**src/rtl/pwm_multi_ch.sv**
```systemverilog
// Multi-channel PWM generator with double-buffered period/duty/mode, transferred at period boundaries.
// Define PWM_CENTER_MODE_EN to build in center-aligned (up/down) counting selected by mode=1.
module pwm_multi_ch #(
    parameter int NUM_CH         = 4,
    parameter int WIDTH          = 16,
    parameter int DEFAULT_PERIOD = 1000
) (
    input  logic                    clk,
    input  logic                    rst_n,
    input  logic                    enable,
    input  logic                    load,
    input  logic [WIDTH-1:0]        period,
    input  logic [NUM_CH*WIDTH-1:0] duty,
    input  logic                    mode,
    output logic [NUM_CH-1:0]       pwm_out,
    output logic                    period_tick,
    output logic                    pending
);

    localparam logic [WIDTH-1:0] DEF_P = WIDTH'(DEFAULT_PERIOD);

    logic [WIDTH-1:0]        cnt_q, cnt_d;
    logic [WIDTH-1:0]        stg_per_q, stg_per_d, sh_per_q, sh_per_d;
    logic [NUM_CH*WIDTH-1:0] stg_duty_q, stg_duty_d, sh_duty_q, sh_duty_d;
    logic [NUM_CH-1:0]       pwm_q, pwm_d;
    logic                    tick_q, tick_d;
    logic                    pend_q, pend_d;
    logic [WIDTH-1:0]        per_m1;
    logic                    boundary;
    logic                    xfer;

`ifdef PWM_CENTER_MODE_EN
    logic stg_mode_q, stg_mode_d, sh_mode_q, sh_mode_d;
    logic dir_q, dir_d;  // 1 = counting down
`else
    logic unused_mode;
    assign unused_mode = mode;
`endif

    always_comb begin
        per_m1   = sh_per_q - 1'b1;
        boundary = 1'b0;
        cnt_d    = '0;
`ifdef PWM_CENTER_MODE_EN
        dir_d    = 1'b0;
`endif
        if (sh_per_q <= WIDTH'(1)) begin
            boundary = 1'b1;
`ifdef PWM_CENTER_MODE_EN
        end else if (sh_mode_q) begin
            if (dir_q) begin
                if (cnt_q <= WIDTH'(1)) begin
                    boundary = 1'b1;
                end else begin
                    cnt_d = cnt_q - 1'b1;
                    dir_d = 1'b1;
                end
            end else if (cnt_q >= per_m1) begin
                // Ps==2 has no room to turn around: the top is also the boundary
                if (per_m1 <= WIDTH'(1)) begin
                    boundary = 1'b1;
                end else begin
                    cnt_d = cnt_q - 1'b1;
                    dir_d = 1'b1;
                end
            end else begin
                cnt_d = cnt_q + 1'b1;
            end
`endif
        end else if (cnt_q >= per_m1) begin
            boundary = 1'b1;
        end else begin
            cnt_d = cnt_q + 1'b1;
        end

        if (!enable) begin
            boundary = 1'b0;
            cnt_d    = '0;
`ifdef PWM_CENTER_MODE_EN
            dir_d    = 1'b0;
`endif
        end

        tick_d = boundary;
        // A load on the transfer cycle wins: the old staged set is dropped
        xfer   = pend_q && !load && (boundary || !enable);

        stg_per_d  = stg_per_q;
        stg_duty_d = stg_duty_q;
        sh_per_d   = sh_per_q;
        sh_duty_d  = sh_duty_q;
        pend_d     = pend_q;
`ifdef PWM_CENTER_MODE_EN
        stg_mode_d = stg_mode_q;
        sh_mode_d  = sh_mode_q;
`endif
        if (load) begin
            stg_per_d  = period;
            stg_duty_d = duty;
            pend_d     = 1'b1;
`ifdef PWM_CENTER_MODE_EN
            stg_mode_d = mode;
`endif
        end else if (xfer) begin
            sh_per_d  = stg_per_q;
            sh_duty_d = stg_duty_q;
            pend_d    = 1'b0;
`ifdef PWM_CENTER_MODE_EN
            sh_mode_d = stg_mode_q;
`endif
        end

        for (int i = 0; i < NUM_CH; i++) begin
            pwm_d[i] = enable && (cnt_q < sh_duty_q[i*WIDTH +: WIDTH]);
        end
    end

    always_ff @(posedge clk or negedge rst_n) begin
        if (!rst_n) begin
            cnt_q      <= '0;
            stg_per_q  <= DEF_P;
            stg_duty_q <= '0;
            sh_per_q   <= DEF_P;
            sh_duty_q  <= '0;
            pwm_q      <= '0;
            tick_q     <= 1'b0;
            pend_q     <= 1'b0;
`ifdef PWM_CENTER_MODE_EN
            stg_mode_q <= 1'b0;
            sh_mode_q  <= 1'b0;
            dir_q      <= 1'b0;
`endif
        end else begin
            cnt_q      <= cnt_d;
            stg_per_q  <= stg_per_d;
            stg_duty_q <= stg_duty_d;
            sh_per_q   <= sh_per_d;
            sh_duty_q  <= sh_duty_d;
            pwm_q      <= pwm_d;
            tick_q     <= tick_d;
            pend_q     <= pend_d;
`ifdef PWM_CENTER_MODE_EN
            stg_mode_q <= stg_mode_d;
            sh_mode_q  <= sh_mode_d;
            dir_q      <= dir_d;
`endif
        end
    end

    assign pwm_out     = pwm_q;
    assign period_tick = tick_q;
    assign pending     = pend_q;

endmodule
```
**config.mk**
```make
export PLATFORM = asap7
export DESIGN_NAME = pwm_multi_ch
export DESIGN_NICKNAME = d
export VERILOG_FILES = /design/src/rtl/pwm_multi_ch.sv
export SDC_FILE = /design/constraint.sdc
export NUM_CORES = 1
export LEC_CHECK = 0
export ABC_AREA = 1
export BUFFER_PORTS_ARGS = -buffer_cell BUFx4_ASAP7_75t_R
export CAP_MARGIN = 25
export CORE_ASPECT_RATIO = 2
export CORE_MARGIN = 1
export CORE_UTILIZATION = 60
export CORNER = TC
export DETAILED_ROUTE_END_ITERATION = 12
export GPL_ROUTABILITY_DRIVEN = 0
export PLACE_DENSITY_LB_ADDON = 0.1
export SKIP_LAST_GASP = 1
export SYNTH_ARGS = -nofsm -noshare
export SYNTH_HDL_FRONTEND = slang
export SYNTH_SLANG_ARGS = --single-unit
export TNS_END_PERCENT = 1
```
**constraint.sdc**
```tcl
# times in ps, capacitances in fF
create_clock -name clk -period 600 [get_ports clk]
set_clock_uncertainty 5 [all_clocks]
set_input_delay 30 -clock clk [delete_from_list [all_inputs] [get_ports clk]]
set_output_delay 30 -clock clk [all_outputs]
set_load 1 [all_outputs]
```
==> results list, run 1 <==
- Maxcap violations: 0
- Once layout is complete, the cells apart from fillers number about 1900.
* Horiz. Die Dim: 14.4 um
* Number of input and output port buffers inserted: slightly below 90
- Pin placement for this block handled 91 I/O pins.
* Number of remaining DRC errors: 0
* Total grt overflow: 0
- Area Growth Syn to Fin: 21.0%
- Final routed wirelength across all metal layers: around 3.5 mm
- Number of global-route vias before repair: 11502
* Die Height: around 27 um
* Placeable core region: about 300 um^2
- After synthesis the cells add up to 183 um^2.
* DP Cell Count: 1652
* CTS root buffer: BUFx8_ASAP7_75t_R
- For the worst setup path, the data arrival time is 588 ps.
* First-pass GRT wire length: around 5.7 mm
* Total inserted antenna cells: 0
- Final nets: between 1500 and 2000
- The worst setup path is launched from a register.
- For this run, global-route usage on M3 was measured as 0.284.
- Maximum number of pins on one net before global-route repair: 111
* Crit-path max cell delay: ~80 ps
- Site Rows: 91
* M2 Wirelength: around 1.0 mm
* Fill cells: between 1500 and 2000
- For the finished layout, the period the worst path requires is around 530 ps.
- The H-tree was split into 4 levels.
* Post-Synthesis Cells: 1237
* Overall power consumption: approximately 1.2 mW
- In the finished design, the share of the clock period the worst path needs comes to 0.891.
- Flops & latches, synth: 182
* Total number of cells along the worst setup path: 14
- At the pin with the least slew margin, the transition time is 295 ps.
* Detailed-placement wirelength estimate: approximately 2.5 mm
* Post-Synthesis Mean Instance Area: 0.148 um^2
- Clock Sinks: ~180
* Clock buffer count from CTS: 17
* Standby leakage power: 147 nW
- In this run, the number of DRC markers left after iteration 0 of detailed routing was 236.
* Full die area: 384 um^2
- Setup repair after global routing left no endpoint under its margin.
- Among cell families on the critical path, the largest total delay comes from simple AND/OR/NAND/NOR gates.
- The final route contains 11628 vias.
- Cell with the largest stage delay on the worst path: DFFASRHQNx1_ASAP7_75t_R
- The number of different library cells used by synthesis comes to 36.
- Asr flop ratio synth: 1.00
- In the layout the commonest cells are INVx1_ASAP7_75t_R (224), DFFASRHQNx1_ASAP7_75t_R (182), TIEHIx1_ASAP7_75t_R (182).
* Cell count of the worst hold path: 4
- Total of endpoints with negative setup slack in the final report: 0
- Detailed routing placed a total of ~230 um of wire on M4.
* Number of detailed-route iterations in the first pass: 4
* Leading cell type in the layout, fill and taps excluded: INVx1_ASAP7_75t_R
* Largest fanout on the critical path: 13
- Crit end category: register
* Run status: finished, final reports clean
* Worst Hold Margin: 3.09 ps
- Detailed routing placed a total of 2.05 mm of wire on M3.
- Reg clk slew, reported paths: ~16 ps
* Count of nets left with antenna violations after detail routing: 0
* PD cells: 5210 mW/mm^2
- Count of yosys warnings during synthesis: 1
* M2 Usage GRT: 0.216
- Most common cell type on the critical path: OAI21x1_ASAP7_75t_R
* Min-delay worst type: in2reg
* Most utilized layer in the global route result: M3
* All-layer global routing usage: 0.117
- STA puts the critical path data required time at 654 ps.
- Derived from the worst setup path, the maximum achievable clock frequency is between 1.5 and 2 GHz.
* Post-DR wirelength/cell: roughly 1.9 um
* Starting utilization of the core area: 0.607
- Setup TNS Final: 0 ps
- M4 usage: 0.0251
* Clock latency of the later-clocked register in the worst-skew pair: approximately 82 ps
* TritonCTS clock tree: done
* Fraction of the yosys area taken by sequential cells: 0.376
- By startpoint and endpoint, the worst setup path is classified as reg2reg.
* Combined buffer and inverter count along the critical path: 3
- The longest clock path from root to sink contains 2 buffers.
- Final hold violation count: 0
- List of cells traversed by the critical path: NAND2x2, NOR2x2, NAND3x1, OAI21x1, INVx1, OAI21x1, NAND2x1, INVx1, OAI21x1, NOR2x1, NAND3x2, BUFx3, NAND3x2, NAND2x2
- Maximum vdd ir drop: between 2000 and 3000 uV
- The worst register-to-register path has a depth of 14.
* Layout cell share with drive strength beyond 1: 0.317
* Prevailing post-synth register cell: DFFASRHQNx1_ASAP7_75t_R
- The max-slew violation count was 0.
* Per-cell via count in the routed design: 6.28
* Slew margin rel.: 0.0790
stage by stage:
stage / util / area, um^2 / setup WS, ps
2_1_floorplan: - / 191 / 149
3_3_place_gp: 0.667 / 202 / 74.5
3_5_place_dp: 0.667 / 202 / 71.7
4_1_cts: 0.734 / 222 / 66.9
5_1_grt: 0.734 / 222 / 45.3
6_report: 0.734 / 222 / 65.4
per-layer routing:
layer / vias to the layer above / share of wire
M7: - / 0
M6: 0 / 0
M5: 0 / 0.040
M4: 75 / 0.066
M3: 532 / 0.59
M2: 6516 / 0.30
M1: 4505 / -
final cells by class:
class	count	area [um^2]	area share
Inverter	226	9.94	0.0448
Tap cell	182	5.31	0.0239
Clock buffer	17	5.31	0.0239
Clock inverter	15	2.54	0.0114
Tie cell	182	7.96	0.0359
Sequential cell	182	69.0	0.311
Timing Repair Buffer	293	25.4	0.114
Multi-Input combinational cell	755	96.5	0.435
tightest hold or removal path: stages:
cell	delay (ps)
BUFx2_ASAP7_75t_R	15
BUFx4_ASAP7_75t_R	24
BUFx2_ASAP7_75t_R	18
AO21x1_ASAP7_75t_R	18
cells in the mapped netlist (4+ instances only):
cell type | count | area share
NAND2x1_ASAP7_75t_R | 71 | 0.034
OR3x1_ASAP7_75t_R | 8 | 0.0038
NOR2x2_ASAP7_75t_R | 4 | 0.0032
XOR2x2_ASAP7_75t_R | 6 | 0.0052
OA21x2_ASAP7_75t_R | 6 | 0.0033
XNOR2x2_ASAP7_75t_R | 5 | 0.0044
MAJx2_ASAP7_75t_R | 7 | 0.0050
AOI21x1_ASAP7_75t_R | 29 | 0.018
NOR3x1_ASAP7_75t_R | 13 | 0.011
BUFx2_ASAP7_75t_R | 49 | 0.019
NAND2x2_ASAP7_75t_R | 87 | 0.069
NOR2x1_ASAP7_75t_R | 130 | 0.062
AO22x1_ASAP7_75t_R | 11 | 0.0079
NAND3x1_ASAP7_75t_R | 29 | 0.025
AOI22x1_ASAP7_75t_R | 12 | 0.0095
AND4x1_ASAP7_75t_R | 4 | 0.0022
OR4x1_ASAP7_75t_R | 5 | 0.0028
BUFx6f_ASAP7_75t_R | 13 | 0.010
INVx1_ASAP7_75t_R | 225 | 0.054
DFFASRHQNx1_ASAP7_75t_R | 182 | 0.38
AND2x2_ASAP7_75t_R | 7 | 0.0033
NAND3x2_ASAP7_75t_R | 72 | 0.11
OA211x2_ASAP7_75t_R | 7 | 0.0044
OAI21x1_ASAP7_75t_R | 115 | 0.073
AND3x1_ASAP7_75t_R | 16 | 0.0076
AO21x1_ASAP7_75t_R | 103 | 0.049
BUFx12f_ASAP7_75t_R | 9 | 0.013
flip-flops by register name, summed over array words and instances, names as in the netlist:
name and count:
sh_duty_q 64, pending 1, stg_per_q 16, cnt_q 16, sh_per_q 16, period_tick 1
stg_duty_q 64, pwm_out 4
logic make-up after synthesis:
kind of cell	share of synthesized area
buffers and inverters	0.0976
AOI/OAI and AO/OA	0.168
and+or+nand+nor	0.343
xor gates and xnor gates	0.00961
other	0.000238
adders and majority gates	0.00501
DFF	0.376
power breakdown:
group | total [mW] | switching, mW | leakage, nW | internal [mW]
Combinational | 0.399 | 0.242 | 106 | 0.157
Clock | 0.377 | 0.171 | 10.6 | 0.206
Sequential | 0.381 | 0.0408 | 30.5 | 0.340
repair_timing:
item,CTS,global route
setup buffers,0,0
hold buffers,167,1
hold endpoints to repair,142,1
worst paths after layout:
path	startpoint	endpoint	slack [ps]
max	sh_per_q[2]$_DFFE_PN0P_	sh_duty_q[9]$_DFFE_PN0P_	65
min	duty[25]	stg_duty_q[25]$_DFFE_PN0P_	3
max reg2reg	sh_per_q[2]$_DFFE_PN0P_	sh_duty_q[9]$_DFFE_PN0P_	65
min reg2reg	sh_duty_q[48]$_DFFE_PN0P_	sh_duty_q[48]$_DFFE_PN0P_	63
max in group asynchronous	rst_n	sh_duty_q[46]$_DFFE_PN0P_	478
min in group asynchronous	rst_n	stg_duty_q[8]$_DFFE_PN0P_	7
No activity file was read; power rests on OpenSTA's default activity.
==> run 2, diff against run 1 <==
--- a/config.mk
+++ b/config.mk
@@ -15,6 +15,7 @@
 export DETAILED_ROUTE_END_ITERATION = 12
 export GPL_ROUTABILITY_DRIVEN = 0
 export PLACE_DENSITY_LB_ADDON = 0.1
+export SETUP_SLACK_MARGIN = 30.0
 export SKIP_LAST_GASP = 1
 export SYNTH_ARGS = -nofsm -noshare
 export SYNTH_HDL_FRONTEND = slang
==> constraint.sdc (replaced) <==
# times in ps, capacitances in fF
create_clock -name clk -period 600 [get_ports clk]
set_clock_uncertainty 5 [all_clocks]
set_input_delay 90 -clock clk [delete_from_list [all_inputs] [get_ports clk]]
set_output_delay 90 -clock clk [all_outputs]
set_load 1 [all_outputs]
==> run 2 against run 1 <==
Die area stayed put. Largest cell class unchanged. Critical path type unchanged. Critical endpoint is now sh_duty_q[21]$_DFFE_PN0P_. First-iteration DRC count decreased by 25%. Hold slack improved by 11 ps. Cell area shrank 5.2%.
==> results list, run 2 (synthesized netlist as in run 1, its figures left out) <==
* Setup TNS Final: 0 ps (unchanged)
* Most common cell type on the critical path: OAI21x1_ASAP7_75t_R (unchanged)
* Die Height: 26.7 um (unchanged)
* Final core area utilization: 0.696 (was 0.734)
* Total inserted antenna cells: 0 (unchanged)
* Crit-path max cell delay: 83 ps (was 82 ps)
* Maxcap violations: 0 (unchanged)
* First-pass GRT wire length: 5.38 mm (was 5.69 mm)
* Worst endpoint required time: 652 ps (was 654 ps)
* Slew margin rel.: 0.182 (was 0.0790)
* Largest fanout on the critical path: 13 (unchanged)
- Clock buffer count from CTS: 17 (unchanged)
- The die width came to 14.4 um (unchanged).
- The total count of hold-check failures in the final report is 0 (unchanged).
- PD cells: 5420 mW/mm^2 (was 5210 mW/mm^2)
* Crit end category: register (unchanged)
- The setup slack after layout is 47.9 ps (was 65.4 ps).
* Maximum buffer depth of the clock tree: 2 (unchanged)
* Worst setup path class: reg2reg (unchanged)
* Worst-case register-to-register setup slack: 48 ps (was 65 ps)
- Worst slew pin tran: 262 ps (was 295 ps)
* Run status: finished, final reports clean (unchanged)
- Count of cells resized by post-cts repair: 0
* Standard cell area after detailed placement: 202 um^2 (about the same)
- The post-layout net count came to 1577 (was 1742).
- The minimum setup slack after placement was 53.9 ps (was 71.7 ps).
* Post-DR wirelength/cell: 1.96 um (was 1.87 um)
- The number of port buffers is 89 (unchanged).
- Reg clk slew, reported paths: 16 ps (about the same)
* CTS H-tree depth: 4 (unchanged)
- Starting utilization of the core area: 0.607 (unchanged)
* Via total after detailed routing: 10855 (was 11628)
- The number of sinks driven by the clock tree was 182 (unchanged).
* Time the final worst path needs with I/O delays and setup: 552 ps (was 535 ps)
- The number of remaining DRC errors is 0 (unchanged).
* Layout cell share with drive strength beyond 1: 0.243 (was 0.317)
- The synthesis-to-layout area growth is 14.7% (was 21.0%).
* Fill cells: 1547 (was 1505)
- The CTS tree is done (unchanged).
* Total grt overflow: 0 (unchanged)
- Maximum vdd ir drop: 2620 uV (was 2690 uV)
- Leading cell type in the layout, fill and taps excluded: INVx1_ASAP7_75t_R (unchanged)
- Registers with the highest flip-flop counts: sh_duty_q (64), stg_duty_q (64) (unchanged)
- The post-detailed-placement half-perimeter wirelength is 2.54 mm (was 2.53 mm).
* List of cells traversed by the critical path: NAND2x2, NOR2x2, NAND3x1, OAI21x1, INVx1, OAI21x1, NAND2x1, INVx1, OAI21x1, NOR2x1, NAND3x2, BUFx6f, BUFx3, NAND3x2, NAND2x2 (was NAND2x2, NOR2x2, NAND3x1, OAI21x1, INVx1, OAI21x1, NAND2x1, INVx1, OAI21x1, NOR2x1, NAND3x2, BUFx3, NAND3x2, NAND2x2)
- The maximum frequency from static timing analysis was 1.81 GHz (was 1.87 GHz).
- The leakage power came to 136 nW (was 147 nW).
- Unrepaired setup endpoints after global routing: false (unchanged)
* CTS root buffer: BUFx8_ASAP7_75t_R (unchanged)
- The depth of the worst register-to-register path came to 15 (was 14).
- The wire length after detailed routing came to 3.31 mm (was 3.46 mm).
* Worst endpoint data arrival time: 604 ps (was 588 ps)
- The cell type of the slowest stage on the worst timing path is DFFASRHQNx1_ASAP7_75t_R (unchanged).
- The total of hold buffers inserted after clock tree synthesis was 0 (was 167).
- Number of slew-limit violations in the final report: 0 (unchanged)
- The per-cell via count in the routed design was 6.43 (was 6.28).
- The worst min-delay path class is in2async (was in2reg).
- The source-to-sink clock delay at the later pin of the worst-skew pair was 84 ps (was 82 ps).
- Setup crit start kind: register (unchanged)
- The number of global-route vias before repair is 10750 (was 11502).
- The standard cell core area is 303 um^2 (unchanged).
* All-layer global routing usage: 0.112 (was 0.117)
- The site row count came to 91 (unchanged).
- The final critical-path share of the clock period was 0.920 (was 0.891).
- Top library cells by usage in the layout, fill and taps aside: INVx1_ASAP7_75t_R (224), DFFASRHQNx1_ASAP7_75t_R (182), TIEHIx1_ASAP7_75t_R (182) (unchanged)
- The setup-violating endpoint count in the final report came to 0 (unchanged).
* Count of nets left with antenna violations after detail routing: 0 (unchanged)
* I/O pin cnt: 91 (unchanged)
- The iteration-0 DRC count of the detailed router came to 178 (was 236).
- The count of TritonRoute iterations in the first routing pass came to 4 (unchanged).
- The number of setup buffers added after CTS is 0 (unchanged).
- The final non-filler cell area was 211 um^2 (was 222 um^2).
- The die footprint came to 384 um^2 (unchanged).
- The largest net degree at the start of global routing came to 75 (was 111).
[run 2: cell count changes in the layout (fill, tap and decap cells not counted), sizes merged]
cell	before	now
BUF	310	146
CKINVDC	4	7
INV	237	233
[run 2: area by class of cell]
class	instances	area (um^2)	area share
tie cells	182	7.96	0.0378
clock buffers	18	5.51	0.0262
flip-flops and latches	182	69.0	0.328
clock inverters	14	3.02	0.0143
repair buffers	128	13.3	0.0630
multi-input cells	755	96.5	0.459
well taps	182	5.31	0.0252
inverters	226	9.94	0.0472
[run 2: where the power goes]
group / switching (mW) / leakage (nW) / internal, mW
sequential: 0.0413 / 30.5 / 0.340
clock: 0.169 / 10.7 / 0.212
combinational: 0.236 / 95.1 / 0.143
[run 2: final timing paths]
check	endpoint	startpoint
max	sh_duty_q[21]$_DFFE_PN0P_	sh_per_q[2]$_DFFE_PN0P_
min	sh_duty_q[11]$_DFFE_PN0P_	rst_n
max reg2reg	sh_duty_q[21]$_DFFE_PN0P_	sh_per_q[2]$_DFFE_PN0P_
min reg2reg	sh_duty_q[48]$_DFFE_PN0P_	sh_duty_q[48]$_DFFE_PN0P_
max in group asynchronous	sh_per_q[3]$_DFFE_PN1P_	rst_n
min in group clk	stg_duty_q[51]$_DFFE_PN0P_	duty[51]
[run 2: routing by layer]
| layer | track usage | vias to the layer above | wire (um) |
|---|---|---|---|
| M1 | - | 4175 | - |
| M3 | 0.273 | 445 | 1990 |
| M2 | 0.206 | 6153 | 996 |
| M7 | 0 | - | 0 |
| M4 | 0.0235 | 82 | 209 |
| M5 | 0.0342 | 0 | 118 |
| M6 | 0 | 0 | 0 |
[run 2: critical path, delay by kind of cell, from the launching register on]
family          cells  cell delay, ps
flops               1              83
buf+inv             4             106
compound gates      3              50
simple gates        8             259
[run 2: metrics by stage]
step	power, mW	hold slack, ps	std cells
after detailed placement	0.765	63.9	1655
after floorplan	0.723	58.3	1418
after CTS	1.15	14.6	1687
after global routing	1.18	10.8	1687
after global placement	0.760	63.4	1655
final	1.14	14.0	1687
==> run 3, diff against run 2 <==
==> constraint.sdc (replaced) <==
# times in ps, capacitances in fF
create_clock -name clk -period 580 [get_ports clk]
set_clock_uncertainty 5 [all_clocks]
set_input_delay 87 -clock clk [delete_from_list [all_inputs] [get_ports clk]]
set_output_delay 87 -clock clk [all_outputs]
set_load 1 [all_outputs]
==> run 3 against run 2 <==
Via count shrank 0.37%. Clock power grew 2%. Setup slack gained 2.6 ps. Critical path depth is the same. Maximum frequency grew 4.3%. Hold slack lost 0.26 ps. Final cell count grew 0.71%. Global-route usage shrank 0.23 points. Routed wire length shrank 0.97%. Largest cell class unchanged. Count of clock-buffer cells in the layout grew 2. Cell area grew 0.38%. Register-to-register slack gained 3 ps.
==> results list, run 3 (synthesized netlist as in run 1, its figures left out) <==
- Setup crit start kind: register (unchanged)
- The die width is 14.4 um (unchanged).
- The depth of the worst register-to-register path is 15 (unchanged).
- Maximum number of pins on one net before global-route repair: 91 (was 75)
- The worst path arrival time is 581 ps (was 604 ps).
* Number of hold-repair buffers added at the cts stage: 0 (unchanged)
- Clock Sinks: 182 (unchanged)
- The setup TNS came to 0 ps (unchanged).
- Crit end category: register (unchanged)
* Via total after detailed routing: 10815 (was 10855)
- The most common cell after layout, fill and taps aside was INVx1_ASAP7_75t_R (unchanged).
- The count of cells resized by post-cts repair was 0 (unchanged).
- Iteration-0 DRC count of the detailed router: 207 (was 178)
* Layout cell share with drive strength beyond 1: 0.249 (was 0.243)
* Top cell family by delay on the critical path: simple AND/OR/NAND/NOR gates (unchanged)
- Worst slew pin tran: 267 ps (was 262 ps)
- Cell with the largest stage delay on the worst path: DFFASRHQNx1_ASAP7_75t_R (unchanged)
- The standard cell core area came to 303 um^2 (unchanged).
* Standby leakage power: 140 nW (was 136 nW)
- First-pass GRT wire length: 5.28 mm (was 5.38 mm)
- The max-slew violation count is 0 (unchanged).
- Final WS setup: 50.5 ps (was 47.9 ps)
- I/O pin cnt: 91 (unchanged)
- Number of global-route vias before repair: 10398 (was 10750)
- The delay contributed by the slowest stage of the critical path came to 83 ps (about the same).
- TritonCTS clock tree: done (unchanged)
- The synthesis-to-layout area growth came to 15.2% (was 14.7%).
- Min-delay worst type: in2async (unchanged)
- The power density over the cells is 5600 mW/mm^2 (was 5420 mW/mm^2).
* Clock latency of the later-clocked register in the worst-skew pair: 82 ps (was 84 ps)
- The minimum setup slack after placement is 47.8 ps (was 53.9 ps).
* Starting utilization of the core area: 0.607 (unchanged)
- The clock slew at the register clock pins of the worst setup and hold paths was 15 ps (was 16 ps).
* Site Rows: 91 (unchanged)
- Final nets: 1589 (was 1577)
* Post-DR wirelength/cell: 1.93 um (was 1.96 um)
- The number of remaining DRC errors came to 0 (unchanged).
- Largest fanout on the critical path: 22 (was 13)
* Final routed wirelength across all metal layers: 3.28 mm (was 3.31 mm)
- The power after layout came to 1.18 mW (was 1.14 mW).
* Per-cell via count in the routed design: 6.37 (was 6.43)
- Number of detailed-route iterations in the first pass: 4 (unchanged)
- The post-detailed-placement half-perimeter wirelength came to 2.51 mm (was 2.54 mm).
- Worst endpoint required time: 632 ps (was 652 ps)
- The setup-violating endpoint count in the final report was 0 (unchanged).
- Worst-case register-to-register setup slack: 51 ps (was 48 ps)
* Final core area utilization: 0.699 (was 0.696)
* Worst setup path startpoint: sh_per_q[2]$_DFFE_PN0P_ (unchanged)
* Full die area: 384 um^2 (unchanged)
* Number of input and output port buffers inserted: 89 (unchanged)
* Count of nets left with antenna violations after detail routing: 0 (unchanged)
- The total count of hold-check failures in the final report was 0 (unchanged).
- The die boundary height is 26.7 um (unchanged).
- The number of diodes was 0 (unchanged).
- Unrepaired setup endpoints after global routing: false (unchanged)
- Top library cells by usage in the layout, fill and taps aside: INVx1_ASAP7_75t_R (224), DFFASRHQNx1_ASAP7_75t_R (182), TIEHIx1_ASAP7_75t_R (182) (unchanged)
- The final critical-path share of the clock period is 0.913 (was 0.920).
* Clock buffer count from CTS: 17 (unchanged)
- The maximum ir drop on the vdd rail is 2590 uV (was 2620 uV).
- Run status: finished, final reports clean (unchanged).
- The overflow left after global routing was 0 (unchanged).
- Time the final worst path needs with I/O delays and setup: 529 ps (was 552 ps)
- Maximum buffer depth of the clock tree: 2 (unchanged)
- The number of setup buffers added after CTS came to 0 (unchanged).
* Worst setup path class: reg2reg (unchanged)
- Worst reg2reg path endpoint: sh_duty_q[40]$_DFFE_PN0P_ (was sh_duty_q[21]$_DFFE_PN0P_)
- The dominant cell type by count on the critical path is NAND2x2_ASAP7_75t_R (was OAI21x1_ASAP7_75t_R).
* List of cells traversed by the critical path: NAND2x2, NOR2x2, NAND2x2, NOR2x1, INVx2, NAND3x1, AND2x2, NAND2x1, NOR2x1, AOI21x1, NOR2x2, NOR3x2, BUFx10, OAI21x1, NAND2x2 (was NAND2x2, NOR2x2, NAND3x1, OAI21x1, INVx1, OAI21x1, NAND2x1, INVx1, OAI21x1, NOR2x1, NAND3x2, BUFx6f, BUFx3, NAND3x2, NAND2x2)
- The final worst hold slack was 13.7 ps (was 14.0 ps).
- Registers with the highest flip-flop counts: sh_duty_q (64), stg_duty_q (64) (unchanged).
- The number of violations of the max-capacitance limit is 0 (unchanged).
- The number of fillers in the final layout came to 1562 (was 1547).
- The cell at the root of the clock tree is BUFx8_ASAP7_75t_R (unchanged).
- The count of H-tree levels built during CTS was 4 (unchanged).
- Total number of cells along the worst setup path: 15 (unchanged)
- The headroom to the max-slew limit came to 0.165 (was 0.182).
* Achievable frequency: 1.89 GHz (was 1.81 GHz)
- The overall routing resource usage was 0.109 (was 0.112).
- The buffer and inverter count on the worst path is 2 (was 4).
- Critical R2R Launch: sh_per_q[2]$_DFFE_PN0P_ (unchanged)
run 3: cell count changes in the layout (fill, tap and decap cells not counted), sizes merged:
cell	change
INV	+4
BUF	+14
CKINVDC	-6
run 3: per-layer routing:
layer,up-vias,GRT usage,wire (um)
M4,64,0.0226,207
M1,4201,-,-
M5,0,0.0383,123
M7,-,0,0
M3,433,0.257,1930
M2,6117,0.211,1020
M6,0,0,0
run 3: worst max path at each step:
stage                                      endpoint  slack (ps)
after detailed placement    sh_per_q[3]$_DFFE_PN1P_          48
after global routing        sh_per_q[4]$_DFFE_PN0P_          34
after CTS                 sh_duty_q[14]$_DFFE_PN0P_          46
after global placement      sh_per_q[3]$_DFFE_PN1P_          52
after floorplan            sh_per_q[12]$_DFFE_PN0P_         129
final                     sh_duty_q[40]$_DFFE_PN0P_          51
run 3: area by class of cell:
type                       count  area, um^2  area share
tie                          182        7.96      0.0377
tap                          182        5.31      0.0251
timing repair buffer         140        15.4      0.0727
clock buffer                  20        5.89      0.0279
inverter                     226        9.94      0.0470
clock inverter                12        1.34     0.00635
multi-input combinational    755        96.5       0.457
sequential                   182        69.0       0.326
run 3: metrics by stage:
step,std cells,cell area (um^2)
2_1_floorplan,1418,191
5_1_grt,1699,211
6_report,1699,211
4_1_cts,1691,210
3_3_place_gp,1659,203
3_5_place_dp,1659,203
run 3: power breakdown:
| group | switching [mW] | total, mW | internal [mW] |
|---|---|---|---|
| Combinational | 0.245 | 0.401 | 0.156 |
| Clock | 0.162 | 0.388 | 0.226 |
| Sequential | 0.0422 | 0.394 | 0.352 |
| Total | 0.450 | 1.18 | 0.733 |
